<file path="config.mk">
export PLATFORM = asap7
export DESIGN_NAME = bus_stim_gen_flat
export DESIGN_NICKNAME = d
export VERILOG_FILES = /design/src/rtl/bus_stim_gen_if.sv /design/src/rtl/bus_stim_gen.sv /design/src/flat_wrapper.sv
export SDC_FILE = /design/constraint.sdc
export NUM_CORES = 1
export LEC_CHECK = 0
export ABC_AREA = 1
export BUFFER_PORTS_ARGS = -buffer_cell BUFx2_ASAP7_75t_R
export CAP_MARGIN = 20
export CORE_MARGIN = 0.75
export CORE_UTILIZATION = 60
export CORNER = WC
export DETAILED_ROUTE_END_ITERATION = 6
export GPL_ROUTABILITY_DRIVEN = 0
export GPL_TIMING_DRIVEN = 1
export PLACE_DENSITY = 0.8
export SLEW_MARGIN = 0
export SYNTH_ARGS = -nofsm -noshare
export SYNTH_HDL_FRONTEND = slang
export SYNTH_SLANG_ARGS = --single-unit
</file>
<file path="constraint.sdc">
# times in ps, capacitances in fF
create_clock -name ck -period 2050 [get_ports ck]
set_input_delay 102.5 -clock ck [delete_from_list [all_inputs] [get_ports ck]]
set_output_delay 102.5 -clock ck [all_outputs]
set_load 0.5 [all_outputs]
</file>
<file path="src/rtl/bus_stim_gen_if.sv">
// Bus-activity stimulus interface: controls into the generator, generated bus and activity count out.
// Latency: pure wiring, no state.
// Backpressure: none; the consumer samples A while valid is high and cannot stall the generator.
//
// Signals:
//   en      advance enable, sampled on the rising clock
//   mode    00 ADDR, 01 DATA, 10 STRIDE, 11 HOLD
//   clr     synchronous clear of tog_cnt
//   A       generated bus value
//   valid   A holds a value produced on the last edge
//   jump    A was produced by an ADDR block jump
//   tog_cnt saturating cumulative Hamming toggle count of A
interface bus_stim_gen_if #(
    parameter int W     = 8,
    parameter int CNT_W = 16
);
    logic             en;
    logic [1:0]       mode;
    logic             clr;
    logic [W-1:0]     A;
    logic             valid;
    logic             jump;
    logic [CNT_W-1:0] tog_cnt;

    // master: the generator, which owns the produced bus
    modport master (
        input  en, mode, clr,
        output A, valid, jump, tog_cnt
    );

    // slave: the controller / encoder side that steps the generator and watches the bus
    modport slave (
        output en, mode, clr,
        input  A, valid, jump, tog_cnt
    );
endinterface

</file>
<file path="src/rtl/bus_stim_gen.sv">
// Stimulus generator: address-like, strided, pseudo-random or held W-bit bus plus its toggle count.
// Latency: one edge; an enabled edge updates A, jump, valid and tog_cnt together.
// Backpressure: none; en=0 freezes A, the LFSR and tog_cnt and drops valid/jump.
//
// Ports:
//   ck   clock, all state on the rising edge
//   rst  asynchronous active-high reset
//   bus  bus_stim_gen_if.master (en, mode, clr in; A, valid, jump, tog_cnt out)
module bus_stim_gen #(
    parameter int          W      = 8,
    parameter int          BLK    = 6,
    parameter int          STRIDE = 3,
    parameter logic [15:0] SEED   = 16'hACE1,
    parameter int          CNT_W  = 16
) (
    input  logic                 ck,
    input  logic                 rst,
    bus_stim_gen_if.master       bus
);

    typedef enum logic [1:0] {
        MODE_ADDR   = 2'b00,
        MODE_DATA   = 2'b01,
        MODE_STRIDE = 2'b10,
        MODE_HOLD   = 2'b11
    } mode_t;

    // Popcount of a W-bit vector needs enough bits to hold W itself.
    localparam int PC_W  = $clog2(W + 1);
    // One extra bit above the wider of counter and popcount so overflow is visible in the sum.
    localparam int SUM_W = ((CNT_W > PC_W) ? CNT_W : PC_W) + 1;

    logic [W-1:0]     a_q;
    logic [W-1:0]     a_nxt;
    logic [15:0]      lfsr_q;
    logic [15:0]      lfsr_nxt;
    logic             valid_q;
    logic             jump_q;
    logic             jump_nxt;
    logic [CNT_W-1:0] tog_q;
    logic [CNT_W-1:0] tog_nxt;

    logic [W-1:0]     diff;
    logic [PC_W-1:0]  pc;
    logic [SUM_W-1:0] sum;
    mode_t            mode_s;

    assign mode_s = mode_t'(bus.mode);

    // 16-bit Fibonacci LFSR, taps 16/14/13/11.
    assign lfsr_nxt = {lfsr_q[14:0], lfsr_q[15] ^ lfsr_q[13] ^ lfsr_q[12] ^ lfsr_q[10]};

    // Next bus value; every mode works from the current A and the pre-advance LFSR.
    always_comb begin
        a_nxt    = a_q;
        jump_nxt = 1'b0;
        unique case (mode_s)
            MODE_ADDR: begin
                if (&a_q[BLK-1:0]) begin
                    // End of block: random block base, low field restarts at zero.
                    a_nxt    = {lfsr_q[W-1:BLK], {BLK{1'b0}}};
                    jump_nxt = 1'b1;
                end else begin
                    a_nxt = a_q + 1'b1;
                end
            end
            MODE_DATA:   a_nxt = lfsr_q[W-1:0];
            MODE_STRIDE: a_nxt = a_q + W'(STRIDE);
            MODE_HOLD:   a_nxt = a_q;
            default:     a_nxt = a_q;
        endcase
    end

    // Hamming distance between the current and next bus value.
    assign diff = a_q ^ a_nxt;

    always_comb begin
        pc = '0;
        for (int i = 0; i < W; i++) begin
            pc = pc + PC_W'(diff[i]);
        end
    end

    // Saturate on the full-width sum so a wrap can never masquerade as a small count.
    always_comb begin
        sum = SUM_W'(tog_q) + SUM_W'(pc);
        if (|sum[SUM_W-1:CNT_W]) begin
            tog_nxt = {CNT_W{1'b1}};
        end else begin
            tog_nxt = sum[CNT_W-1:0];
        end
    end

    always_ff @(posedge ck or posedge rst) begin
        if (rst) begin
            a_q     <= '0;
            lfsr_q  <= SEED;
            valid_q <= 1'b0;
            jump_q  <= 1'b0;
            tog_q   <= '0;
        end else begin
            valid_q <= bus.en;
            if (bus.en) begin
                a_q    <= a_nxt;
                lfsr_q <= lfsr_nxt;
                jump_q <= jump_nxt;
            end else begin
                jump_q <= 1'b0;
            end
            // clr wins over accumulation; the update on the clearing edge is discarded.
            if (bus.clr) begin
                tog_q <= '0;
            end else if (bus.en) begin
                tog_q <= tog_nxt;
            end
        end
    end

    assign bus.A       = a_q;
    assign bus.valid   = valid_q;
    assign bus.jump    = jump_q;
    assign bus.tog_cnt = tog_q;

endmodule

</file>
<file path="src/flat_wrapper.sv">
// flat-port wrapper written by rule: the top's interface ports become plain ports
module bus_stim_gen_flat 
#(
    parameter int          W      = 8,
    parameter int          BLK    = 6,
    parameter int          STRIDE = 3,
    parameter logic [15:0] SEED   = 16'hACE1,
    parameter int          CNT_W  = 16
)
  (ck, rst, bus_en, bus_mode, bus_clr, bus_A, bus_valid, bus_jump, bus_tog_cnt);
  bus_stim_gen_if #(.W(W), .CNT_W(CNT_W)) bus_i ();
  input  logic ck;
  input  logic rst;
  input wire logic [$bits(bus_i.en)-1:0] bus_en;
  input wire logic [$bits(bus_i.mode)-1:0] bus_mode;
  input wire logic [$bits(bus_i.clr)-1:0] bus_clr;
  output wire logic [$bits(bus_i.A)-1:0] bus_A;
  output wire logic [$bits(bus_i.valid)-1:0] bus_valid;
  output wire logic [$bits(bus_i.jump)-1:0] bus_jump;
  output wire logic [$bits(bus_i.tog_cnt)-1:0] bus_tog_cnt;
  assign bus_i.en = bus_en;
  assign bus_i.mode = bus_mode;
  assign bus_i.clr = bus_clr;
  assign bus_A = bus_i.A;
  assign bus_valid = bus_i.valid;
  assign bus_jump = bus_i.jump;
  assign bus_tog_cnt = bus_i.tog_cnt;
  bus_stim_gen #(.W(W), .BLK(BLK), .STRIDE(STRIDE), .SEED(SEED), .CNT_W(CNT_W)) u_core (.ck(ck), .rst(rst), .bus(bus_i));
endmodule
</file>
# ---- Yosys cells after proc, flatten, opt, wreduce, memory -nomap -nowiden
# Index checks and enable logic that the tools add are counted.
dict set report totals {
  wordCells 33
  latch_bits 0
  inputBits 6
  memories 0
  ff_bits 42
  mem_bits_ro 0
  output_inout_bits 26
  mem_bits_rw 0
}
dict set report classes {
  bitwise 4
  multipliers 0
  n_shift 0
  n_mux 8
  div_mod_pow 0
  n_eq_ne 3
  order_cmp 0
  reduce_logical 3
  addsub 10
}
# cell count
set op_table {}
lappend op_table {{$mux 16} 3}
lappend op_table {{$pmux 8 s4} 1}
lappend op_table {{$add 4x1->4} 6}
lappend op_table {{$add 16x4->17} 1}
lappend op_table {{$add 8x1->8 const B} 1}
lappend op_table {{$add 8x2->8 const B} 1}
lappend op_table {{$mux 8} 1}
lappend op_table {{$xor 8x8->8} 1}
lappend op_table {{$reduce_and 6->1} 1}
lappend op_table {{$eq 2x2->1 const B} 2}
lappend op_table {{$mux 1} 3}
lappend op_table {{$xor 1x1->1} 3}
lappend op_table {{$add 1x1->2} 1}
lappend op_table {{$eq 2x1->1 const B} 1}
lappend op_table {{$logic_not 2->1} 1}
lappend op_table {{$reduce_bool 2->1} 1}

# ---- Logic depth before layout (Yosys ltp)
# Gate-level depths: netlist (run 1).
dict set report logic_depth {
  word_depth 15
  ltp_mapped 26
  depth_no_buf 25
}

# ---- Worst setup path after synthesis (run 1)
# OpenSTA, ideal clock, no wires.
dict set report synth_timing {
  path_kind {input-to-reg}
  start {input bus_mode[1]}
  end {register u_core.tog_q[6] (netlist: u_core.bus.tog_cnt[6])}
  cell_stages 24
  path_slack_ps 921.2
  setup_ps 36.0
  path_buffers 3
  t_arrival_ps 1092.8
  t_required_ps 2014.0
  path_cell_list {BUFx3 > INVx3 > NAND3x1 > NAND2x1 > NOR2x1 > OAI21x1 > NAND2x1 > XOR2x2 > FAx1 > FAx1 > INVx1 > FAx1 > OR2x2 > BUFx2 > FAx1 > INVx1 > NAND2x1 > NAND2x1 > OAI21x1 > NAND3x2 > NOR2x2 > BUFx12f > OAI21x1 > NAND2x2}
}
dict set report synth_via {
  elab_chain_len 14
}
# item line
set synth_rtl {}
lappend synth_rtl {{from (decl)} flat_wrapper.sv:15} ;# input wire logic [$bits(bus_i.mode)-1:0] bus_mode;
lappend synth_rtl {{$eq 2x2->1 (tied with other cells)} bus_stim_gen.sv:57} ;# unique case (mode_s)
lappend synth_rtl {{$pmux 8 s4 *} bus_stim_gen.sv:57}
lappend synth_rtl {{$xor 8x8->8 *} bus_stim_gen.sv:75} ;# assign diff = a_q ^ a_nxt;
lappend synth_rtl {{$add 1x1->2} bus_stim_gen.sv:80} ;# pc = pc + PC_W'(diff[i]);
lappend synth_rtl {{$add 4x1->4 (5 in series)} bus_stim_gen.sv:80}
lappend synth_rtl {{$add 4x1->4 *} bus_stim_gen.sv:80}
lappend synth_rtl {{$add 16x4->17 *} bus_stim_gen.sv:86} ;# sum = SUM_W'(tog_q) + SUM_W'(pc);
lappend synth_rtl {{$mux 16 *} bus_stim_gen.sv:87} ;# if (|sum[SUM_W-1:CNT_W]) begin
lappend synth_rtl {{$mux 16 *} bus_stim_gen.sv:113} ;# end else if (bus.en) begin
lappend synth_rtl {{$mux 16 *} bus_stim_gen.sv:111} ;# if (bus.clr) begin
lappend synth_rtl {{to (signal assigned)} bus_stim_gen.sv:114} ;# tog_q <= tog_nxt;
lappend synth_rtl {{to (decl)} bus_stim_gen.sv:40} ;# logic [CNT_W-1:0] tog_q;
# Mark *: on every way between the ends. The rest lies on a longest branch, timed or not. The select of a mux whose other input is x is not followed.
# A chain may end at the register's enable or synchronous reset.

# ---- Final worst setup path (run 1)
dict set report layout_timing {
  start {register u_core.a_q[1] (netlist: u_core.bus.A[1])}
  end {register u_core.tog_q[5] (netlist: u_core.bus.tog_cnt[5])}
}
dict set report layout_via {
  elab_chain_len 15
}
# item line
set layout_rtl {}
lappend layout_rtl {{from (decl)} bus_stim_gen.sv:33} ;# logic [W-1:0] a_q;
lappend layout_rtl {{from (signal assigned)} bus_stim_gen.sv:104} ;# a_q <= a_nxt;
lappend layout_rtl {{$add 8x1->8 or $reduce_and 6->1 (tied branches)} {bus_stim_gen.sv:64, bus_stim_gen.sv:59}}
lappend layout_rtl {{$mux 8} bus_stim_gen.sv:59} ;# if (&a_q[BLK-1:0]) begin
lappend layout_rtl {{$pmux 8 s4} bus_stim_gen.sv:57}
lappend layout_rtl {{$xor 8x8->8 *} bus_stim_gen.sv:75}
lappend layout_rtl {{$add 1x1->2} bus_stim_gen.sv:80}
lappend layout_rtl {{$add 4x1->4 (5 in series)} bus_stim_gen.sv:80}
lappend layout_rtl {{$add 4x1->4 *} bus_stim_gen.sv:80}
lappend layout_rtl {{$add 16x4->17 *} bus_stim_gen.sv:86}
lappend layout_rtl {{$mux 16 *} bus_stim_gen.sv:87}
lappend layout_rtl {{$mux 16 *} bus_stim_gen.sv:113}
lappend layout_rtl {{$mux 16 *} bus_stim_gen.sv:111}
# Marks and branches as above.

==> reports/metrics.yaml, run 1 <==
critical_path:
  r2r-start: "u_core.bus.A[1]"
  path_class: "reg -> reg"
  crit_fanout: 12
  start_kind: "flop"
  required_ps: 2100
  rr_worst_depth: 21
  reg2reg_to: "u_core.bus.tog_cnt[5]"
  critPathCapture: "u_core.bus.tog_cnt[5]"
  cp.arrival_ps: 1366
  startpoint: "u_core.bus.A[1]"
  r2r_setup_slack_ps: 734
  cp-end-kind: "flop"
clock_network:
  postCtsSetupBuffers: 0
  cts_root_buf: "BUFx2"
  post_cts_resized: 0
  clockBufferDepth: 2
  cts_made_buffers: 5
  tritoncts: "built"
  clock_latency_ps: 84
  h-tree-depth: 2
  clock_sinks: 42
  cts.clk_slew.worst_paths_ps: 68
  holdBufCountCts: 0
route:
  wl_per_cell_um: 1.60
  vias_per_cell: 6.47
  wl_um: 814
  drt_iter0_drc: 108
  via_count: 3295
  drc: 0
  drtAntennaViolNets: 0
  drt_first_pass_iters: 4
final_layout:
  stdcell_count: 509
  drive_above_1_share: 0.203
  final_util: 0.666
  layout_commonest_cell: "INVx1"
  num-nets-final: 453
  final_cell_mix: "INVx1, NOR2x1, DFFASRHQNx1, TIEHIx1, BUFx2"
  antenna_cells: 0
  fill_cells: 449
  area_delta_synth_final_pct: 10.1
logic_synthesis:
  synth.distinct_cells: 36
  synth.cell_area_sq_um: 48.3
  yosysWarnings: 1
  synth.top_cell.area_share: 0.330
  synthCells: 379
  synth_top_area_cell: "DFFASRHQNx1"
  yosys-top-cells-area: "DFFASRHQNx1, NOR2x1, OAI21x1"
  synth_seq_cells: 42
  ys_seq_area_frac: 0.330
  syn_avg_cell_area_sq_um: 0.127
global_routing:
  grt_usage: 0.0954
  grt_pass1_wl_mm: 1.39
  overflow: 0
  grt_max_degree: 35
  grt_pass1_vias: 3134
floorplanning:
  io_pins: 32
  core_sq_um: 79.9
  start_util: 0.605
  dieArea_sq_um: 110
  die_w_um: 10.5
  die_h_um: 10.5
  rows: 33
sta:
  setup_violations: 0
  fmax_ghz: 0.760
  hold_violations: 0
  slew_headroom: 0.240
  setup_tns_ps: 0
  rsz0062_at_grt: "no"
  worst_pin_slew_ps: 243
  final.min_clock_period_ps: 1316
  final_max_slew_viol_count: 0
  skew_ps: 10.9
  finalCritPeriodShare: 0.642
  hold_ws_ps: 15.0
pwr:
  power.density_nw_per_um2: 1630
  power_frac_comb: 0.634
  p_switching_w: 0.0000424
  peakVddDrop_mv: 0.639
  p_seq_frac: 0.258
  swShare: 0.491
  clockPowerShare: 0.108
  finalPower_w: 0.0000864
  p_leak_nw: 521
  intPower_w: 0.0000435
place:
  io_buffers: 31
  hpwl_um: 625
  dp.cells: 501
status:
  status: "finished clean"
min_path:
  hold_class: "in -> async"
flow_run:
  drv_cap: 0
cell families (layout without fill, tap and decap cells):
| group | Yosys count | count (layout) | synth area share |
|---|---|---|---|
| other | 1 | 42 | 0.000906 |
| buffers and inverters | 79 | 102 | 0.0984 |
| AO/OA/AOI/OAI | 97 | 97 | 0.220 |
| AND/OR/NAND/NOR | 138 | 138 | 0.274 |
| adder cells (fa/ha/maj) | 6 | 6 | 0.0239 |
| flip-flops | 42 | 42 | 0.330 |
| XOR/XNOR | 16 | 16 | 0.0534 |
worst min-delay path by stage:
| stage | slack [ps] | cells past startpoint | end |
|---|---|---|---|
| after floorplan | 82 | 1 | u_core.lfsr_q[15] |
| after global placement | 86 | 1 | u_core.lfsr_q[15] |
| after detailed placement | 87 | 1 | u_core.lfsr_q[15] |
| after CTS | 15 | 2 | u_core.bus.valid |
| after global routing | 9 | 2 | u_core.lfsr_q[9] |
| final | 15 | 2 | u_core.bus.valid |
registers in the layout, indices dropped and copies added, names as in the netlist:
register	flops
u_core.bus.A	8
u_core.bus.valid	1
u_core.bus.jump	1
u_core.lfsr_q	16
u_core.bus.tog_cnt	16
cell type report:
type                       count  area [sq um]  share of cell area
sequential                    42          15.9               0.299
clock inverter                 3         0.248             0.00466
inverter                      61          2.90              0.0546
timing repair buffer          33          2.41              0.0452
clock buffer                   5         0.365             0.00685
tie                           42          1.84              0.0345
tap                           66          1.92              0.0362
multi-input combinational    257          27.6               0.519
through the flow:
step / cell area (sq um) / worst slack [ps]
after floorplan: 50.1 / 921
after CTS: 53.2 / 729
after detailed placement: 52.6 / 736
after global routing: 53.2 / 667
final: 53.2 / 734
after global placement: 52.6 / 768
synthesized netlist by cell type, drive strengths merged:
cell type and number:
BUF 18, AOI221 1, NAND2 40, NAND3 4
OR2 2, XNOR2 2, OA21 3, XOR2 14
AO221 3, AO21 31, AND2 6, AOI22 1
TIEHI 1, NOR2 49, OR3 18, AND5 1
OA211 1, FA 5, OAI22 1, OAI21 32
MAJ 1, AOI21 24, DFFASRHQN 42, AND3 18
INV 61
power groups by stage:
stage	registers, W	logic [W]	clock network [W]
floorplan	0.0000214	0.0000515	0
detailed placement	0.0000227	0.0000547	0
finish	0.0000223	0.0000548	0.00000936
global route	0.0000225	0.0000580	0.0000100
CTS	0.0000223	0.0000549	0.00000945
global placement	0.0000226	0.0000540	0
layer usage:
layer,share of wire,vias up,routed length [um],GRT usage
M4,0.088,22,72,0.0206
M3,0.50,165,403,0.185
M5,0.020,0,16,0.0203
M7,0,-,0,0
M2,0.39,1830,321,0.242
M6,0,0,0,0
M1,-,1278,-,-
worst max-delay path: stages (launching register included):
cell and delay (ps):
DFFASRHQNx1 179, NOR2x2 59, NAND2x2 38, INVx1 23, AO21x1 37, AOI21x1 21
NAND2x1 22, XOR2x2 55, FAx1 154, FAx1 137, INVx1 31, FAx1 95
OR2x2 59, FAx1 32, INVx1 43, NAND2x1 29, NAND2x1 21, OAI21x1 70
NAND3x2 41, NOR2x2 66, NOR2x1 40, OAI21x1 22
No activity file was read; power rests on OpenSTA's default activity.
==> inputs of run 2 (changes only) <==
ABC_AREA = 0   (was 1)
clock period = 1241 ps   (was 2050 ps; I/O delays follow)
==> run 2 against run 1 <==
Effect of this change:
- synthesized cell count is 13% lower
- total power rose by 99%
- core utilization rose by 2.9 points
- final area is 6.1% lower
- wire length is 3.7% lower
- via count fell by 2.0%
- clock skew rose by 0.11 ps
- first-iteration DRC count down 21%
- count of clock-buffer cells in the layout is 1 higher
- synthesized area fell by 7.7%
- sequential share of layout area grew 1.9 points
- clock power increased by 68%
==> reports/metrics.yaml, run 2 <==
status:
  status: "finished clean"
floorplanning:
  start_util: 0.620
  die_h_um: 10.1
  dieArea_sq_um: 102
  rows: 31
  die_w_um: 10.1
  core_sq_um: 71.9
  io_pins: 32
sta:
  final.min_clock_period_ps: 1191
  fmax_ghz: 0.839
  setup_tns_ps: 0
  finalCritPeriodShare: 0.960
  rsz0062_at_grt: "no"
  setup_violations: 0
  skew_ps: 11.0
  final_max_slew_viol_count: 0
  worst_pin_slew_ps: 211
  hold_violations: 0
  slew_headroom: 0.341
pwr:
  power.density_nw_per_um2: 3440
  p_leak_nw: 460
  finalPower_w: 0.000172
  peakVddDrop_mv: 1.50
route:
  vias_per_cell: 7.06
  wl_m2_um: 293
  wl_um: 784
  routed-wl-m3_um: 393
  drt_iter0_drc: 85
  drtAntennaViolNets: 0
  via_count: 3228
  drc: 0
  wl_m4_um: 74
  wl_per_cell_um: 1.72
  drt_first_pass_iters: 3
final_layout:
  drive_above_1_share: 0.311
  layout_commonest_cell: "INVx1"
  final_util: 0.695
  final_cell_mix: "INVx1, BUFx2, DFFASRHQNx1, TIEHIx1, OA21x2"
  antenna_cells: 0
  fill_cells: 388
  area_delta_synth_final_pct: 12.0
  num-nets-final: 406
clock_network:
  cts_made_buffers: 5
  post_cts_resized: 0
  cts.clk_slew.worst_paths_ps: 63
  clock_latency_ps: 82
  clock_sinks: 42
  postCtsSetupBuffers: 0
  cts_root_buf: "BUFx2"
  h-tree-depth: 2
  tritoncts: "built"
  clockBufferDepth: 2
logic_synthesis:
  synth.cell_area_sq_um: 44.6
  synth.top_cell.area_share: 0.357
  yosys-top-cells-area: "DFFASRHQNx1, OA21x2, XNOR2x2"
  synth_seq_cells: 42
  synthCells: 328
  synth-async-reset-ratio: 1.00
  syn_avg_cell_area_sq_um: 0.136
  synth.distinct_cells: 39
  ys_seq_area_frac: 0.357
  yosys_most_used_dff: "DFFASRHQNx1"
  synth_top_area_cell: "DFFASRHQNx1"
  synth.top_cells.by_count: "INVx1, DFFASRHQNx1, OA21x2, NAND2x1"
  synth.most_common_cell: "INVx1"
  yosysWarnings: 1
critical_path:
  start_kind: "flop"
  crit_path_cell_trace: "XNOR2x2 > XNOR2x2 > AND2x2 > XNOR2x2 > OA22x2 > FAx1 > FAx1 > INVx1 > FAx1 > NOR2x1 > INVx1 > FAx1 > INVx1 > OA211x2 > AOI21x1 > NAND3x2 > OR5x1 > AOI221x1"
  rr_worst_depth: 18
  r2r-start: "u_core.bus.A[1]"
  cp-end-kind: "flop"
  critPathSlowestCell: "DFFASRHQNx1"
  crit_path_max_incr_delay_ps: 138
  cp_common_cell: "FAx1"
  r2r_setup_slack_ps: 50
  path_class: "reg -> reg"
  reg2reg_to: "u_core.bus.tog_cnt[13]"
  crit_fanout: 17
  cp.arrival_ps: 1241
  required_ps: 1291
global_routing:
  overflow: 0
  grt_pass1_wl_mm: 1.30
  grt_usage: 0.0974
  grt_pass1_vias: 2931
  grt_max_degree: 30
place:
  io_buffers: 31
  hpwl_um: 575
flow_run:
  drv_cap: 0
min_path:
  hold_class: "in -> async"
==> run 2: cell count changes after synthesis, moves of 11 or more <==
| cell | before | now |
|---|---|---|
| OAI21x1 | 32 | 2 |
| NOR2x1 | 45 | 17 |
| OA21x2 | 3 | 31 |
| AOI21x1 | 24 | 5 |
| XNOR2x2 | 1 | 15 |
| AO21x1 | 31 | 18 |
| XOR2x2 | 14 | 2 |
| AND3x1 | 18 | 7 |
==> run 2: metal layers <==
layer	part of all wire	vias up	GRT usage
M7	0	-	0
M6	0	0	0
M5	0.029	0	0.0254
M4	0.094	28	0.0195
M3	0.50	217	0.189
M2	0.37	1780	0.242
M1	-	1203	-
==> run 2: worst max-delay path by stage <==
stage,startpoint,endpoint,slack (ps),cells past startpoint
6_report,u_core.bus.A[1],u_core.bus.tog_cnt[13],50,18
2_1_floorplan,u_core.bus.A[0],u_core.bus.tog_cnt[11],103,19
3_3_place_gp,u_core.bus.A[1],u_core.bus.tog_cnt[11],84,19
4_1_cts,u_core.bus.A[1],u_core.bus.tog_cnt[11],49,19
3_5_place_dp,u_core.bus.A[1],u_core.bus.tog_cnt[11],56,19
5_1_grt,u_core.bus.A[1],u_core.bus.tog_cnt[11],5,19
==> run 2: worst max-delay path, delay by kind of cell, from the launching register on <==
family / cells / cell delay (ps)
compound gates: 4 / 175
xor+xnor: 3 / 175
fa+ha+maj: 4 / 376
buf+inv: 3 / 96
flops: 1 / 138
simple gates: 4 / 196
==> run 2: stage by stage <==
step | cell area (sq um) | worst slack [ps] | instances | hold slack, ps
floorplan | 46.4 | 103 | 369 | 43.2
global placement | 49.3 | 84.1 | 449 | 88.0
detailed placement | 49.3 | 55.9 | 449 | 89.6
CTS | 49.9 | 49.2 | 457 | 15.5
global route | 49.9 | 4.91 | 457 | 9.12
finish | 49.9 | 49.5 | 457 | 14.0
==> run 2: kinds of logic (layout without fill, tap and decap cells) <==
group / count (synthesis) / in the layout / synth area share
XOR/XNOR: 17 / 17 / 0.0612
AND/OR/NAND/NOR: 99 / 99 / 0.208
flip-flops: 42 / 42 / 0.357
other: 1 / 42 / 0.000981
AO/OA/AOI/OAI: 93 / 93 / 0.259
adder cells (fa/ha/maj): 6 / 6 / 0.0258
buffers and inverters: 70 / 96 / 0.0880
==> run 2: cell type report <==
type	count	area, sq um	area share
clock buffer	6	0.539	0.0108
clock inverter	1	0.0729	0.00146
inverter	50	2.22	0.0444
multi-input combinational	215	24.7	0.495
sequential	42	15.9	0.319
tap	62	1.81	0.0362
tie	42	1.84	0.0368
timing repair buffer	39	2.84	0.0569
==> run 2: repair_timing <==
| action | CTS | global route |
|---|---|---|
| hold buffers | 1 | 0 |
| hold endpoints to repair | 13 | 0 |
| endpoints found under the setup margin | 0 | 2 |
==> run 2: power by group <==
group          leakage (nW)  switching, W  internal [W]
clock                  9.08     0.0000101    0.00000565
combinational           351     0.0000552     0.0000566
sequential              100    0.00000865     0.0000350
==> inputs of run 3 (changes only) <==
CELL_PAD_IN_SITES_DETAIL_PLACEMENT = 0   (was unset)
CELL_PAD_IN_SITES_GLOBAL_PLACEMENT = 1   (was unset)
CORE_UTILIZATION = 48   (was 60)
==> run 3 against run 2 <==
Effect of this change:
- first-iteration DRC count rose by 13%
- wire length is 3.6% higher
- sequential cell count unchanged
- final area grew 0.47%
- worst setup slack better by 4.6 ps
- critical endpoint is now u_core.bus.tog_cnt[11]
==> reports/metrics.yaml, run 3 (same netlist as run 2, synthesis figures left out) <==
route:
  drt_iter0_drc: 96
  routed-wl-m3_um: 429
  wl_um: 812
  drt_first_pass_iters: 3
  via_count: 3193
  wl_per_cell_um: 1.75
  wl_m4_um: 44
  wl_m2_um: 320
  drtAntennaViolNets: 0
  drc: 0
  vias_per_cell: 6.88
sta:
  fin_ws_ps: 54.1
  hold_violations: 0
  worst_pin_slew_ps: 257
  setup_tns_ps: 0
  final.min_clock_period_ps: 1187
  fmax_ghz: 0.843
  setup_violations: 0
  slew_headroom: 0.198
  finalCritPeriodShare: 0.956
  final_max_slew_viol_count: 0
  rsz0062_at_grt: "no"
  skew_ps: 8.76
floorplanning:
  die_h_um: 11.1
  io_pins: 32
  rows: 35
  core_sq_um: 90.8
  start_util: 0.491
  dieArea_sq_um: 124
  die_w_um: 11.1
min_path:
  hold_class: "in -> async"
global_routing:
  grt_pass1_wl_mm: 1.35
  grt_pass1_vias: 2931
  grt_usage: 0.0833
  overflow: 0
  grt_max_degree: 39
clock_network:
  h-tree-depth: 2
  post_cts_resized: 0
  cts_root_buf: "BUFx2"
  cts.clk_slew.worst_paths_ps: 67
  clock_latency_ps: 84
  tritoncts: "built"
  postCtsSetupBuffers: 0
  clockBufferDepth: 2
  holdBufCountCts: 1
  cts_made_buffers: 5
  clock_sinks: 42
pwr:
  p_switching_w: 0.0000748
  clockPowerShare: 0.104
  swShare: 0.431
  intPower_w: 0.0000983
  p_leak_nw: 461
  power_frac_comb: 0.644
  p_seq_frac: 0.252
  power.density_nw_per_um2: 3460
  peakVddDrop_mv: 1.49
final_layout:
  final_cell_mix: "INVx1, BUFx2, DFFASRHQNx1, TIEHIx1, OA21x2"
  drive_above_1_share: 0.310
  area_delta_synth_final_pct: 12.5
  antenna_cells: 0
  fill_cells: 519
  num-nets-final: 404
  layout_commonest_cell: "INVx1"
critical_path:
  cp.arrival_ps: 1240
  cp-end-kind: "flop"
  start_kind: "flop"
  required_ps: 1294
  crit_fanout: 9
  path_class: "reg -> reg"
place:
  hpwl_um: 594
  post-place-ws_ps: 68.8
  io_buffers: 31
status:
  status: "finished clean"
flow_run:
  drv_cap: 0
[run 3: routing by layer]
layer	share of wire	global-route usage	up-vias
M1	-	-	1199
M2	0.39	0.191	1838
M3	0.53	0.175	131
M4	0.054	0.0196	25
M5	0.021	0.0190	0
M6	0	0	0
M7	0	0	-
[run 3: worst paths after layout]
check | startpoint | to | slack, ps | depth (start not counted)
worst min-delay path | rst | u_core.bus.jump | 24 | 3
worst max register to register | u_core.bus.A[1] | u_core.bus.tog_cnt[11] | 54 | 19
worst min register to register | u_core.lfsr_q[15] | u_core.lfsr_q[15] | 87 | 1
worst max-delay path | u_core.bus.A[1] | u_core.bus.tog_cnt[11] | 54 | 19
max in group asynchronous | rst | u_core.lfsr_q[5] | 999 | 4
min in group ck | bus_clr | u_core.bus.tog_cnt[15] | 25 | 2
[run 3: power groups by stage]
stage	clock network [W]	logic (W)	registers, W
after CTS	0.0000185	0.000112	0.0000437
after floorplan	0	0.000102	0.0000423
after global placement	0	0.000111	0.0000446
after detailed placement	0	0.000111	0.0000446
after global routing	0.0000193	0.000117	0.0000444
final	0.0000180	0.000112	0.0000437
[run 3: worst max-delay path: stages, from the launching register on]
cell and delay (ps):
DFFASRHQNx1 139, XNOR2x2 77, XNOR2x2 44, AND2x2 30, XNOR2x2 51, OA22x2 43, FAx1 118, FAx1 125
INVx1 31, FAx1 90, NOR2x1 35, INVx1 25, FAx1 40, INVx1 37, FAx1 43, INVx1 33
MAJx2 50, OR5x1 83, AND2x2 40, AOI211x1 20
[run 3: per-stage QoR]
step	area, sq um	utilization	std cells	power (W)	hold WS [ps]
after floorplan	46.4	-	369	0.000144	43.2
after global placement	49.3	0.543	455	0.000156	89.5
after detailed placement	49.3	0.543	455	0.000156	89.1
after CTS	50.2	0.552	464	0.000174	23.2
after global routing	50.2	0.552	464	0.000181	20.3
final	50.2	0.552	464	0.000174	23.8
[run 3: area by class of cell]
cell class                      count  area (sq um)  area share
Multi-Input combinational cell    215          24.7       0.492
Sequential cell                    42          15.9       0.317
Timing Repair Buffer               37          2.70      0.0538
Inverter                           50          2.22      0.0442
Tap cell                           70          2.04      0.0407
Tie cell                           42          1.84      0.0366
Clock buffer                        6         0.569      0.0113
Clock inverter                      2         0.190     0.00378
